**src/rtl/multicyclecontrol_pkg.sv**
```systemverilog
// Shared encodings for the multicycle sequencing controller: states, opcodes,
// and the select codes driven into the shared ALU, its muxes and the PC mux.
package multicyclecontrol_pkg;

  typedef enum logic [3:0] {
    S_FETCH     = 4'd0,
    S_DECODE    = 4'd1,
    S_MEMADDR   = 4'd2,
    S_MEMREAD   = 4'd3,
    S_MEMWB     = 4'd4,
    S_MEMWRITE  = 4'd5,
    S_EXECUTE   = 4'd6,
    S_RCOMPLETE = 4'd7,
    S_BRANCH    = 4'd8,
    S_JUMP      = 4'd9,
    S_ADDIEXEC  = 4'd10,
    S_ADDIWB    = 4'd11
  } state_t;

  localparam logic [5:0] OP_RTYPE = 6'b000000;
  localparam logic [5:0] OP_LW    = 6'b100011;
  localparam logic [5:0] OP_SW    = 6'b101011;
  localparam logic [5:0] OP_BEQ   = 6'b000100;
  localparam logic [5:0] OP_J     = 6'b000010;
  localparam logic [5:0] OP_ADDI  = 6'b001000;

  localparam logic [1:0] ALUOP_ADD   = 2'b00;
  localparam logic [1:0] ALUOP_SUB   = 2'b01;
  localparam logic [1:0] ALUOP_FUNCT = 2'b10;

  localparam logic [1:0] SRCB_REGB     = 2'b00;
  localparam logic [1:0] SRCB_FOUR     = 2'b01;
  localparam logic [1:0] SRCB_IMM      = 2'b10;
  localparam logic [1:0] SRCB_IMMSHIFT = 2'b11;

  localparam logic [1:0] PCSRC_ALU    = 2'b00;
  localparam logic [1:0] PCSRC_ALUOUT = 2'b01;
  localparam logic [1:0] PCSRC_JUMP   = 2'b10;

  // Per-cycle datapath control word produced by the output decode.
  typedef struct packed {
    logic       pcwrite;
    logic       pcwritecond;
    logic       iord;
    logic       memread;
    logic       memwrite;
    logic       memtoreg;
    logic       irwrite;
    logic       alusrca;
    logic       regwrite;
    logic       regdst;
    logic [1:0] pcsource;
    logic [1:0] alusrcb;
    logic [1:0] aluop;
    logic       instdone;
    logic       illegal;
  } ctl_t;

  function automatic logic is_supported(input logic [5:0] op);
    return (op == OP_RTYPE) || (op == OP_LW) || (op == OP_SW) ||
           (op == OP_BEQ) || (op == OP_J) || (op == OP_ADDI);
  endfunction

endpackage

```
**src/rtl/multicyclecontrol.sv**
```systemverilog
// Moore sequencing FSM for the multicycle processor: state register and
// retire counter, next-state logic gated by memready, and per-state output decode.
module multicyclecontrol
  import multicyclecontrol_pkg::*;
(
  input  logic        clock,
  input  logic        reset,
  input  logic [5:0]  opcode,
  input  logic        memready,
  output logic        pcwrite,
  output logic        pcwritecond,
  output logic        iord,
  output logic        memread,
  output logic        memwrite,
  output logic        memtoreg,
  output logic        irwrite,
  output logic        alusrca,
  output logic        regwrite,
  output logic        regdst,
  output logic [1:0]  pcsource,
  output logic [1:0]  alusrcb,
  output logic [1:0]  aluop,
  output logic [3:0]  state,
  output logic        instdone,
  output logic        illegal,
  output logic [31:0] instcount
);

  state_t      state_q;
  state_t      state_d;
  logic [31:0] count_q;
  ctl_t        ctl;

  // State register and retire counter; reset drops any pending retirement.
  always_ff @(posedge clock) begin
    if (reset) begin
      state_q <= S_FETCH;
      count_q <= '0;
    end else begin
      state_q <= state_d;
      if (ctl.instdone) begin
        count_q <= count_q + 32'd1;
      end
    end
  end

  // Next-state logic
  always_comb begin
    state_d = state_q;
    case (state_q)
      S_FETCH: begin
        if (memready) state_d = S_DECODE;
      end
      S_DECODE: begin
        case (opcode)
          OP_RTYPE:     state_d = S_EXECUTE;
          OP_LW, OP_SW: state_d = S_MEMADDR;
          OP_BEQ:       state_d = S_BRANCH;
          OP_J:         state_d = S_JUMP;
          OP_ADDI:      state_d = S_ADDIEXEC;
          default:      state_d = S_FETCH;
        endcase
      end
      // The opcode is looked at again here, so the IR must stay stable.
      S_MEMADDR: begin
        if (opcode == OP_LW)      state_d = S_MEMREAD;
        else if (opcode == OP_SW) state_d = S_MEMWRITE;
        else                      state_d = S_FETCH;
      end
      S_MEMREAD: begin
        if (memready) state_d = S_MEMWB;
      end
      S_MEMWRITE: begin
        if (memready) state_d = S_FETCH;
      end
      S_EXECUTE:   state_d = S_RCOMPLETE;
      S_ADDIEXEC:  state_d = S_ADDIWB;
      S_MEMWB, S_RCOMPLETE, S_BRANCH, S_JUMP, S_ADDIWB: state_d = S_FETCH;
      default:     state_d = S_FETCH;
    endcase
  end

  // Output decode
  always_comb begin
    ctl = '0;
    case (state_q)
      S_FETCH: begin
        ctl.memread = 1'b1;
        ctl.alusrcb = SRCB_FOUR;
        ctl.irwrite = memready;
        ctl.pcwrite = memready;
      end
      S_DECODE: begin
        ctl.alusrcb = SRCB_IMMSHIFT;
        ctl.illegal = ~is_supported(opcode);
      end
      S_MEMADDR: begin
        ctl.alusrca = 1'b1;
        ctl.alusrcb = SRCB_IMM;
      end
      S_MEMREAD: begin
        ctl.memread = 1'b1;
        ctl.iord    = 1'b1;
      end
      S_MEMWB: begin
        ctl.regwrite = 1'b1;
        ctl.memtoreg = 1'b1;
        ctl.instdone = 1'b1;
      end
      S_MEMWRITE: begin
        ctl.memwrite = 1'b1;
        ctl.iord     = 1'b1;
        ctl.instdone = memready;
      end
      S_EXECUTE: begin
        ctl.alusrca = 1'b1;
        ctl.aluop   = ALUOP_FUNCT;
      end
      S_RCOMPLETE: begin
        ctl.regdst   = 1'b1;
        ctl.regwrite = 1'b1;
        ctl.instdone = 1'b1;
      end
      S_BRANCH: begin
        ctl.alusrca     = 1'b1;
        ctl.aluop       = ALUOP_SUB;
        ctl.pcwritecond = 1'b1;
        ctl.pcsource    = PCSRC_ALUOUT;
        ctl.instdone    = 1'b1;
      end
      S_JUMP: begin
        ctl.pcwrite  = 1'b1;
        ctl.pcsource = PCSRC_JUMP;
        ctl.instdone = 1'b1;
      end
      S_ADDIEXEC: begin
        ctl.alusrca = 1'b1;
        ctl.alusrcb = SRCB_IMM;
        ctl.aluop   = ALUOP_ADD;
      end
      S_ADDIWB: begin
        ctl.regwrite = 1'b1;
        ctl.instdone = 1'b1;
      end
      default: ctl = '0;
    endcase
  end

  // Every output is held at zero while reset is asserted.
  assign pcwrite     = ctl.pcwrite     & ~reset;
  assign pcwritecond = ctl.pcwritecond & ~reset;
  assign iord        = ctl.iord        & ~reset;
  assign memread     = ctl.memread     & ~reset;
  assign memwrite    = ctl.memwrite    & ~reset;
  assign memtoreg    = ctl.memtoreg    & ~reset;
  assign irwrite     = ctl.irwrite     & ~reset;
  assign alusrca     = ctl.alusrca     & ~reset;
  assign regwrite    = ctl.regwrite    & ~reset;
  assign regdst      = ctl.regdst      & ~reset;
  assign instdone    = ctl.instdone    & ~reset;
  assign illegal     = ctl.illegal     & ~reset;
  assign pcsource    = reset ? 2'b00 : ctl.pcsource;
  assign alusrcb     = reset ? 2'b00 : ctl.alusrcb;
  assign aluop       = reset ? 2'b00 : ctl.aluop;
  assign state       = reset ? 4'd0  : state_q;
  assign instcount   = reset ? 32'd0 : count_q;

endmodule
```
**config.mk**
```make
export PLATFORM = asap7
export DESIGN_NAME = multicyclecontrol
export DESIGN_NICKNAME = d
export VERILOG_FILES = /design/src/rtl/multicyclecontrol_pkg.sv /design/src/rtl/multicyclecontrol.sv
export SDC_FILE = /design/constraint.sdc
export NUM_CORES = 1
export LEC_CHECK = 0
export ABC_CLOCK_PERIOD_IN_PS = 280
export CORE_MARGIN = 1.5
export CORE_UTILIZATION = 57
export CORNER = TC
export DETAILED_ROUTE_END_ITERATION = 8
export DONT_BUFFER_PORTS = 1
export GPL_TIMING_DRIVEN = 1
export HOLD_SLACK_MARGIN = 10.0
export PLACE_DENSITY = 0.8
export SETUP_SLACK_MARGIN = 5.0
export SKIP_CTS_REPAIR_TIMING = 1
export SYNTH_ARGS = -nofsm -noshare
export SYNTH_HDL_FRONTEND = slang
export SYNTH_SLANG_ARGS = --single-unit
```
**constraint.sdc**
```tcl
# times in ps, capacitances in fF
create_clock -name clock -period 280 [get_ports clock]
set_clock_uncertainty 5 [all_clocks]
set_input_delay 56 -clock clock [delete_from_list [all_inputs] [get_ports clock]]
set_output_delay 56 -clock clock [all_outputs]
set_load 1 [all_outputs]
```
# Word-level counts from Yosys, hierarchy flattened
# Index checks and enable logic that the tools add are counted.
[totals]
register_bits = 36
latchBits = 0
mem_bits_rw = 0
mem_bits_ro = 0
inputBits = 9
output_inout_bits = 54
elab_cells = 78
memories = 0
[classes]
add_sub_neg = 1
n_mul = 0
div = 0
magnitude_cmp = 0
eq_ne = 19
n_shift = 0
muxes = 27
n_bitwise = 14
reduce_logical = 15
[op_table]
columns = ["operator", "n"]
rows = [
  ["$add A32 B1 Y32 const B", 1],
  ["$mux W32", 1],
  ["$pmux W4 S7", 1],
  ["$pmux W4 S5", 1],
  ["$eq A4 B3 Y1 const B", 4],
  ["$eq A4 B4 Y1 const B", 4],
  ["$mux W4", 4],
  ["$and A1 B1 Y1", 12],
  ["$eq A6 B6 Y1 const B", 2],
  ["$mux W1", 10],
  ["$eq A4 B2 Y1 const B", 2],
  ["$pmux W2 S2", 2],
  ["$reduce_or A2 Y1", 4],
  ["$eq A6 B2 Y1 const B", 1],
  ["$eq A6 B3 Y1 const B", 1],
  ["$eq A6 B4 Y1 const B", 1],
  ["$logic_not A6 Y1", 1],
  ["$mux W2", 3],
  ["$mux W3", 2],
  ["$ne A2 B2 Y1 const B", 3],
  ["$pmux W2 S3", 1],
  ["$logic_or A1 B1 Y1", 5],
  ["$reduce_or A5 Y1", 1],
  ["$eq A4 B1 Y1 const B", 1],
  ["other kinds (6)", 8],
]

# Depth between registers and ports, before layout
# Gate-level depths: netlist (run 1).
[depth]
word_depth = 9
ltp_mapped = 7
depth_no_buf = 5

# Worst setup path before layout (run 1)
# No wires, ideal clock.
[synth_path]
kind = "reg2reg"
start = "register count_q[3]"
end = "register count_q[13]"
setup_ps = 20.6
arrival_time_ps = 288.9
t_required_ps = 254.4
setup_slack_ps = -34.6
path_stages_with_launch = 8
n_path_buf = 2
synth_period_minus_slack_ps = 314.6
path_cell_list = "DFFHQNx1 > OR4x1 > BUFx6f > OR3x1 > OR4x2 > BUFx6f > OR4x1 > NAND2x1"
[synth_between]
elab_chain_cells = 1
[synth_lines]
columns = ["item", "line_no", "rtl"]
rows = [
  ["start, declared", "multicyclecontrol.sv:31", "logic [31:0] count_q;"],
  ["start signal, assigned", "multicyclecontrol.sv:42", "count_q <= count_q + 32'd1;"],
  ["$add A32 B1 Y32", "multicyclecontrol.sv:42", ""],
]
# Every way passes these cells.
# A chain may end at the register's enable or synchronous reset.

# Final worst setup path (run 1)
[layout_path]
start = "register state_q[3]"
end = "output instdone"
[layout_between]
elab_chain_cells = 4
word_cells_on_any_way = 9
classes_between = "6 x eq/ne; 1 x mux; 1 x bitwise; 1 x reduce/logical"
[layout_lines]
columns = ["item", "line_no", "rtl"]
rows = [
  ["start, declared", "multicyclecontrol.sv:29", "state_t state_q;"],
  ["start signal, assigned", "multicyclecontrol.sv:40", "state_q <= state_d;"],
  ["$eq A4 B4 Y1 or $eq A4 B3 Y1 (tied branches)", "multicyclecontrol.sv:86", "case (state_q)"],
  ["$reduce_or A5 Y1 (no source line)", "--", ""],
  ["$pmux W1 S2 *", "multicyclecontrol.sv:86", ""],
  ["$and A1 B1 Y1 *", "multicyclecontrol.sv:160", "assign instdone = ctl.instdone & ~reset;"],
  ["end, declared", "multicyclecontrol.sv:24", "output logic instdone,"],
]
# Mark *: on every way between the ends. The rest lies on a longest branch, timed or not.

==> reports/summary.txt, run 1 <==
Clk buf depth - 2
Reg-to-reg setup timing slack - -16 ps
Setup violators final - 30
Post-synth top cells - NOR2x1, DFFHQNx1, OR4x1
Worst-path maximum fanout - 6
Worst Hold End - count_q[30]
Mapped Area - 37.9 sq um
First-pass GRT wire length - 1290 um
Hold path start - reset
LEAKAGE - 50.0 nW
Via Count - 3369
WS Path Type - flop to primary output
FF+latch count, synth - 36
Antenna Nets Post-Route - 0
Hold WC Path Type - input port to flop
Gate power share - 0.583
Most numerous cell in the Yosys netlist - NOR2x1
Syn Area/Cell - 0.119 sq um
Syn_nets - 328
Setup tns final - -431 ps
Post-synthesis sequential area ratio - 0.277
TritonCTS Buffers - 5
Seq pwr share - 0.279
Fmax - 3140 MHz
Max Slew Vio Count - 0
Pin count of the biggest net entering global routing - 50
Critical Path AT - 257 ps
Initial drt markers - 65
FF-to-FF End - count_q[20]
Failing checks - setup timing
Fin. Hold Viols - 0
Die Footprint - 124 sq um
Clk pwr share - 0.139
Switch share - 0.356
Total power - 0.625 mW
FF-to-FF Start - state_q[3]
Clock Pin Slew Worst Setup and Hold Paths - 37 ps
Half-perimeter wire length after placement - 642 um
Netlist cell types - 31
PortBufs - 0
Fin crit share - 1.14
Synthesis-to-finish area growth - 26.0%
Startpoint type of the worst setup path - flop
Max Cap Violations - 0
Largest cells by area after synthesis - DFFHQNx1, NOR2x1, OR4x1
Syn Inst Count - 319
Routed len/inst - 2.15 um
Vias/cell - 7.49
Max_slew headroom - 0.778
Minimum clock period - 318 ps
Reg2reg path depth - 9
CTS tree - built
Critical Path RT - 219 ps
Clock tree root driver cell - BUFx2
Crit. End Element - primary output
Die width - 11.2 um
Diodes inserted - 0
P_int - 0.402 mW
Worst hold slack - 11.2 ps
Final WS setup - -38.4 ps
Status - finished with violations
I/O pin cnt - 63
Clock latency on the worst-skew pair - 54 ps
Hold depth - 3
Routed WL - 967 um
DRT Pass-1 Iters - 4
Core box area - 63.4 sq um
Ys flop type - DFFHQNx1
Depth of the CTS H-tree - 2
Switching power - 0.223 mW
Row Count - 29
RSZ-0062 raised after global routing - yes
Initial Util - 0.597
PD cells - 13100 mW/mm^2
Routability cong. - 0.547
Ys Warns - 1
Grt ovf - 0
Share of layout cells above drive strength 1 - 0.416
Asr flop ratio synth - 0
Overall routing resource usage - 0.0789
VDD IR max - 4.86 mV
Vert. Die Dim - 11.2 um
Yosys top cell area share - 0.277
Synth area leader - DFFHQNx1
Nets@finish - 400
Vias in the first global route - 2760
Clk sinks - 36
Worst slew pin tran - 71.1 ps
DR DRC count - 0
[cell type report]
| cell class | count | area (sq um) |
|---|---|---|
| Fill cell | 283 | 15.7 |
| Sequential cell | 36 | 10.5 |
| Clock buffer | 7 | 0.598 |
| Timing Repair Buffer | 89 | 8.57 |
| Multi-Input combinational cell | 237 | 25.3 |
| Tap cell | 58 | 1.69 |
| Inverter | 22 | 1.02 |
| Clock inverter | 1 | 0.0729 |
[flip-flops by register name (all words and copies together), names as in the netlist]
register,count
count_q,32
state_q,4
[worst max-delay path, stage by stage, from the launching register on]
cell      delay, ps
DFFHQNx1         66
BUFx6f           27
BUFx6f           18
NAND2x2          11
OA21x2           25
AND3x4           33
AND2x4           21
[kinds of logic (layout without fill, tap and decap cells)]
group	count (synthesis)	in the layout	synth area share
AO/OA/AOI/OAI	58	58	0.181
XOR/XNOR	8	8	0.0339
buffers and inverters	47	119	0.0809
flip-flops	36	36	0.277
AND/OR/NAND/NOR	170	171	0.427
[power by group through the flow]
stage               combinational, mW  sequential, mW  clock (mW)
floorplan                       0.184           0.187           0
global placement                0.241           0.181           0
detailed placement              0.242           0.181           0
CTS                             0.244           0.174      0.0853
global route                    0.373           0.175      0.0912
finish                          0.364           0.174      0.0868
[placed cells by master (no fill, tap or decap), types with 2 or more instances in the layout]
| cell | instances |
|---|---|
| XNOR2x2 | 3 |
| OR2x2 | 12 |
| NOR2x1 | 44 |
| BUFx4f | 2 |
| OR4x2 | 2 |
| AND5x1 | 5 |
| AO31x2 | 2 |
| BUFx2 | 7 |
| XOR2x2 | 5 |
| AND3x1 | 19 |
| INVx2 | 2 |
| INVx3 | 2 |
| AOI21x1 | 4 |
| OA21x2 | 6 |
| OR4x1 | 25 |
| AND4x1 | 2 |
| BUFx6f | 14 |
| NAND3x1 | 2 |
| BUFx3 | 73 |
| AO21x1 | 14 |
| AND3x4 | 2 |
| AND2x2 | 9 |
| OR3x1 | 19 |
| AOI211x1 | 2 |
| NOR3x1 | 3 |
| INVx1 | 19 |
| OAI21x1 | 17 |
| NAND2x1 | 7 |
| AND2x4 | 5 |
| OA211x2 | 9 |
| OR5x1 | 10 |
| DFFHQNx1 | 36 |
[through the flow]
step	area, sq um	std cells	setup slack [ps]	utilization
6_report	47.7	450	-38.4	0.752
5_1_grt	47.7	450	-44.7	0.752
3_3_place_gp	42.8	410	1.30	0.675
3_5_place_dp	42.8	410	-3.89	0.675
2_1_floorplan	38.0	319	-30.9	-
4_1_cts	43.5	418	-54.6	0.686
[how the worst max path moves through the flow]
stage	slack, ps	depth (start not counted)	from	to
after floorplan	-31	7	count_q[3]	count_q[13]
after global placement	1	5	count_q[3]	count_q[13]
after detailed placement	-4	5	count_q[5]	count_q[13]
after CTS	-55	5	state_q[2]	instdone
after global routing	-45	5	state_q[3]	instdone
final	-38	6	state_q[3]	instdone
[metal layers]
metal | up-vias | GRT usage | wire [um] | part of all wire
M7 | - | 0 | 0 | 0
M6 | 0 | 0 | 0 | 0
M5 | 0 | 0.0178 | 33 | 0.034
M4 | 50 | 0.0325 | 117 | 0.12
M3 | 264 | 0.172 | 510 | 0.53
M2 | 1769 | 0.157 | 306 | 0.32
M1 | 1286 | - | - | -
Note: power is estimated with default switching activity, not from simulation.
==> inputs of run 2 (changes only) <==
--- a/config.mk
+++ b/config.mk
@@ -5,7 +5,7 @@
 export SDC_FILE = /design/constraint.sdc
 export NUM_CORES = 1
 export LEC_CHECK = 0
-export ABC_CLOCK_PERIOD_IN_PS = 280
+export ABC_CLOCK_PERIOD_IN_PS = 260
 export CORE_MARGIN = 1.5
 export CORE_UTILIZATION = 57
 export CORNER = TC
==> constraint.sdc (replaced) <==
# times in ps, capacitances in fF
create_clock -name clock -period 260 [get_ports clock]
set_clock_uncertainty 5 [all_clocks]
set_input_delay 52 -clock clock [delete_from_list [all_inputs] [get_ports clock]]
set_output_delay 52 -clock clock [all_outputs]
set_load 1 [all_outputs]
==> run 2 against run 1 <==
Effect of this change: clock power up 7.8%; register-to-register slack worse by 16 ps; final cell count increased by 2.7%; clock-buffer cell count is the same; first-iteration DRC count is 58% higher; critical path depth is the same; via count increased by 1.5%; sequential power increased by 9%; combinational power up 8.8%; sequential share of layout area is 0.71 points lower; highest routed layer unchanged; the run still ends with setup timing unresolved; sequential cell count stayed put; setup slack lost 15 ps.
==> reports/summary.txt, run 2 (synthesis gave the netlist of run 1 again) <==
Startpoint type of the worst setup path - flop
Pre-CTS setup slack - -23.2 ps
Routability cong. - 0.559
LEAKAGE - 53.8 nW
Top Registers - count_q x32, state_q x4
First-pass GRT wire length - 1350 um
CTS tree - built
CP max-delay cell - DFFHQNx1
Cells after DPL - 426
Grt M4 use - 0.0295
TritonCTS Buffers - 5
Worst-path maximum fanout - 4
FF-to-FF End - state_q[1]
Via Count - 3419
Max_slew headroom - 0.839
Hold depth - 2
Die width - 11.2 um
Antenna Nets Post-Route - 0
Grt ovf - 0
Reg2reg path depth - 8
Vias in the first global route - 2891
Reg-to-reg setup timing slack - -32 ps
Max Cap Violations - 0
Die Footprint - 124 sq um
Clk sinks - 36
Largest Register - count_q
CP top delay family - flip-flops
Clock Pin Slew Worst Setup and Hold Paths - 36 ps
Critical Path RT - 203 ps
VDD IR max - 5.03 mV
Worst slew pin tran - 51.7 ps
Row Count - 29
Core box area - 63.4 sq um
M3 usage - 0.183
Depth of the CTS H-tree - 2
Nets@finish - 413
Share of layout cells above drive strength 1 - 0.450
Fmax - 3190 MHz
DRT Pass-1 Iters - 3
Commonest non-fill, non-tap cell in the layout - BUFx3
Failing checks - setup timing
Half-perimeter wire length after placement - 673 um
Vert. Die Dim - 11.2 um
Fin. Hold Viols - 0
Fin cells - 462
I/O pin cnt - 63
Cells along the critical path - BUFx6f > BUFx6f > NAND2x2 > OA21x2 > AND3x4 > AND2x4
Most frequent cells in the layout - BUFx3, NOR2x1, DFFHQNx1
Final core occ - 0.777
Gr busiest metal - M3
Final WS setup - -53.5 ps
PortBufs - 0
Fin crit share - 1.21
Max FFs per register - 32
Initial Util - 0.597
Synthesis-to-finish area growth - 30.2%
M2 usage - 0.164
FF-to-FF Start - state_q[3]
Worst hold slack - 9.36 ps
Overall routing resource usage - 0.0829
Clk buf depth - 2
Initial drt markers - 103
Worst path most repeated cell - BUFx6f
Hold WC Path Type - input port to flop
Pin count of the biggest net entering global routing - 50
WS Path Type - flop to primary output
Routed WL - 968 um
Crit. End Element - primary output
Minimum clock period - 314 ps
Max Slew Vio Count - 0
Status - finished with violations
Setup violators final - 53
Total power - 0.680 mW
Hold path start - reset
WP buf/inv - 2
Routed len/inst - 2.10 um
Clock latency on the worst-skew pair - 54 ps
Worst Hold End - count_q[17]
Vias/cell - 7.40
RSZ-0062 raised after global routing - yes
DR DRC count - 0
Diodes inserted - 0
Slowest stage delay, CP - 68 ps
Clock tree root driver cell - BUFx2
PD cells - 13800 mW/mm^2
Critical Path AT - 257 ps
## run 2: worst max-delay path by stage
stage	cells past startpoint	endpoint	slack [ps]	from
floorplan	7	count_q[13]	-51	count_q[3]
global placement	5	count_q[13]	-19	count_q[3]
detailed placement	6	count_q[27]	-23	count_q[3]
CTS	5	instdone	-74	state_q[2]
global route	6	instdone	-60	state_q[3]
finish	6	instdone	-54	state_q[3]
## run 2: stage by stage
step                      TNS, ps  area (sq um)
after CTS                   -1012          44.9
final                       -1131          49.3
after global routing        -1437          49.3
after floorplan              -645          38.2
after detailed placement     -371          44.3
after global placement       -269          44.3
## run 2: layout make-up
cell class | count | area, sq um
Clock buffer | 7 | 0.642
Sequential cell | 36 | 10.5
Multi-Input combinational cell | 237 | 25.5
Tap cell | 58 | 1.69
Fill cell | 248 | 14.1
Timing Repair Buffer | 102 | 9.96
Inverter | 22 | 1.01
## run 2: layer usage
| metal | wire (um) | share of wire |
|---|---|---|
| M4 | 115 | 0.12 |
| M6 | 0 | 0 |
| M7 | 0 | 0 |
| M5 | 41 | 0.042 |
| M2 | 319 | 0.33 |
| M3 | 492 | 0.51 |
## run 2: worst reg2reg max path, delay by kind of cell (launching register included)
| kind | cells | stage delay [ps] |
|---|---|---|
| AO/OA/AOI/OAI | 3 | 86 |
| buffers and inverters | 4 | 76 |
| flip-flops | 1 | 69 |
| AND/OR/NAND/NOR | 1 | 44 |
## run 2: power breakdown
part | internal, mW | switching [mW] | total (mW) | leakage (nW)
Combinational | 0.222 | 0.175 | 0.396 | 45.2
Clock | 0.0395 | 0.0541 | 0.0936 | 0.716
Sequential | 0.180 | 0.00958 | 0.190 | 7.90
Total | 0.441 | 0.238 | 0.680 | 53.8
==> inputs of run 3 (changes only) <==
--- a/config.mk
+++ b/config.mk
@@ -14,6 +14,7 @@
 export GPL_TIMING_DRIVEN = 1
 export HOLD_SLACK_MARGIN = 10.0
 export PLACE_DENSITY = 0.8
+export RECOVER_POWER = 25
 export SETUP_SLACK_MARGIN = 5.0
 export SKIP_CTS_REPAIR_TIMING = 1
 export SYNTH_ARGS = -nofsm -noshare
==> run 3 against run 2 <==
Effect of this change: the run still ends with setup timing unresolved; setup slack worse by 0.19 ps; non-clock buffer count unchanged; critical endpoint unchanged; maximum frequency hardly changed; sequential power barely moved; core utilization down 0.092 points; sequential cell count did not move; first-iteration DRC count rose by 0.97%; largest power group unchanged; critical path type unchanged; clock power hardly changed; final cell count unchanged; critical path depth unchanged; worst hold slack about the same.
==> reports/summary.txt, run 3 (synthesis gave the netlist of run 1 again) <==
Status - finished with violations
Failing checks - setup timing
Hold path start - reset
Max Slew Vio Count - 0
Share of layout cells above drive strength 1 - 0.450
Max_slew headroom - 0.831
Worst slew pin tran - 54.1 ps
PortBufs - 0
Routability cong. - 0.559
Fin crit share - 1.21
M2 Wirelength - 313 um
Cells along the critical path - BUFx6f > BUFx6f > NAND2x2 > OA21x2 > AND3x4 > AND2x4
Hold depth - 2
Synthesis-to-finish area growth - 30.0%
Top Registers - count_q x32, state_q x4
Worst-path maximum fanout - 4
Reg2reg path depth - 8
Worst Hold End - count_q[17]
CTS tree - built
Vias/cell - 7.37
Worst path most repeated cell - BUFx6f
Commonest non-fill, non-tap cell in the layout - BUFx3
Nets@finish - 413
CP startpoint - state_q[3]
Initial drt markers - 104
Max FFs per register - 32
Routed len/inst - 2.09 um
CP top delay family - flip-flops
Fin. Hold Viols - 0
Setup violators final - 53
Die width - 11.2 um
FF-to-FF End - state_q[1]
Via Count - 3407
Startpoint type of the worst setup path - flop
Row Count - 29
Fin cells - 462
Overall routing resource usage - 0.0829
Pin count of the biggest net entering global routing - 50
Minimum clock period - 314 ps
Diodes inserted - 0
WP buf/inv - 2
Clock latency on the worst-skew pair - 54 ps
Vert. Die Dim - 11.2 um
Crit. End Element - primary output
First-pass GRT wire length - 1350 um
Core box area - 63.4 sq um
Max Cap Violations - 0
Routed WL - 967 um
Most frequent cells in the layout - BUFx3, NOR2x1, DFFHQNx1
CP max-delay cell - DFFHQNx1
Reg-to-reg setup timing slack - -32 ps
Critical Path AT - 257 ps
Clk sinks - 36
Vias in the first global route - 2891
Clock Pin Slew Worst Setup and Hold Paths - 36 ps
Critical Path RT - 203 ps
I/O pin cnt - 63
M3 wire length - 491 um
Initial Util - 0.597
Fmax - 3190 MHz
Worst hold slack - 9.32 ps
TritonCTS Buffers - 5
Die Footprint - 124 sq um
Clock tree root driver cell - BUFx2
Hold WC Path Type - input port to flop
Clk buf depth - 2
Slowest stage delay, CP - 68 ps
FF-to-FF Start - state_q[3]
PD cells - 13800 mW/mm^2
DRT Pass-1 Iters - 3
WS Path Type - flop to primary output
DR DRC count - 0
Cells after DPL - 426
Half-perimeter wire length after placement - 673 um
Antenna Nets Post-Route - 0
VDD IR max - 5.02 mV
Final WS setup - -53.7 ps
RSZ-0062 raised after global routing - yes
Grt ovf - 0
Largest Register - count_q
LEAKAGE - 53.5 nW
M4 wire len - 120 um
Depth of the CTS H-tree - 2
run 3: worst max path at each step:
stage	slack [ps]	to	depth (start not counted)
2_1_floorplan	-51	count_q[13]	7
3_3_place_gp	-19	count_q[13]	5
3_5_place_dp	-23	count_q[27]	6
4_1_cts	-74	instdone	5
5_1_grt	-60	instdone	6
6_report	-54	instdone	6
run 3: per-layer routing:
| metal | global-route usage | share of wire | vias to the layer above |
|---|---|---|---|
| M5 | 0.0218 | 0.042 | 0 |
| M1 | - | - | 1310 |
| M3 | 0.183 | 0.51 | 253 |
| M2 | 0.164 | 0.32 | 1795 |
| M6 | 0 | 0 | 0 |
| M7 | 0 | 0 | - |
| M4 | 0.0295 | 0.12 | 49 |
run 3: stage by stage:
| stage | area, sq um | worst slack [ps] | util | setup TNS [ps] | power (mW) |
|---|---|---|---|---|---|
| floorplan | 38.2 | -50.8 | - | -645 | 0.404 |
| global placement | 44.3 | -18.9 | 0.698 | -269 | 0.465 |
| detailed placement | 44.3 | -23.2 | 0.698 | -371 | 0.470 |
| CTS | 44.9 | -74.4 | 0.709 | -1012 | 0.554 |
| global route | 49.2 | -59.6 | 0.776 | -1437 | 0.695 |
| finish | 49.2 | -53.7 | 0.776 | -1124 | 0.680 |
run 3: final cells by class:
cell class	instances	area, sq um
fill	251	14.2
timing repair buffer	102	9.90
sequential	36	10.5
inverter	22	1.01
multi-input combinational	237	25.5
tap	58	1.69
clock buffer	7	0.642
run 3: report_power, final:
part | switching, mW | internal, mW
logic | 0.174 | 0.222
clock network | 0.0544 | 0.0395
registers | 0.00954 | 0.180
total | 0.238 | 0.441
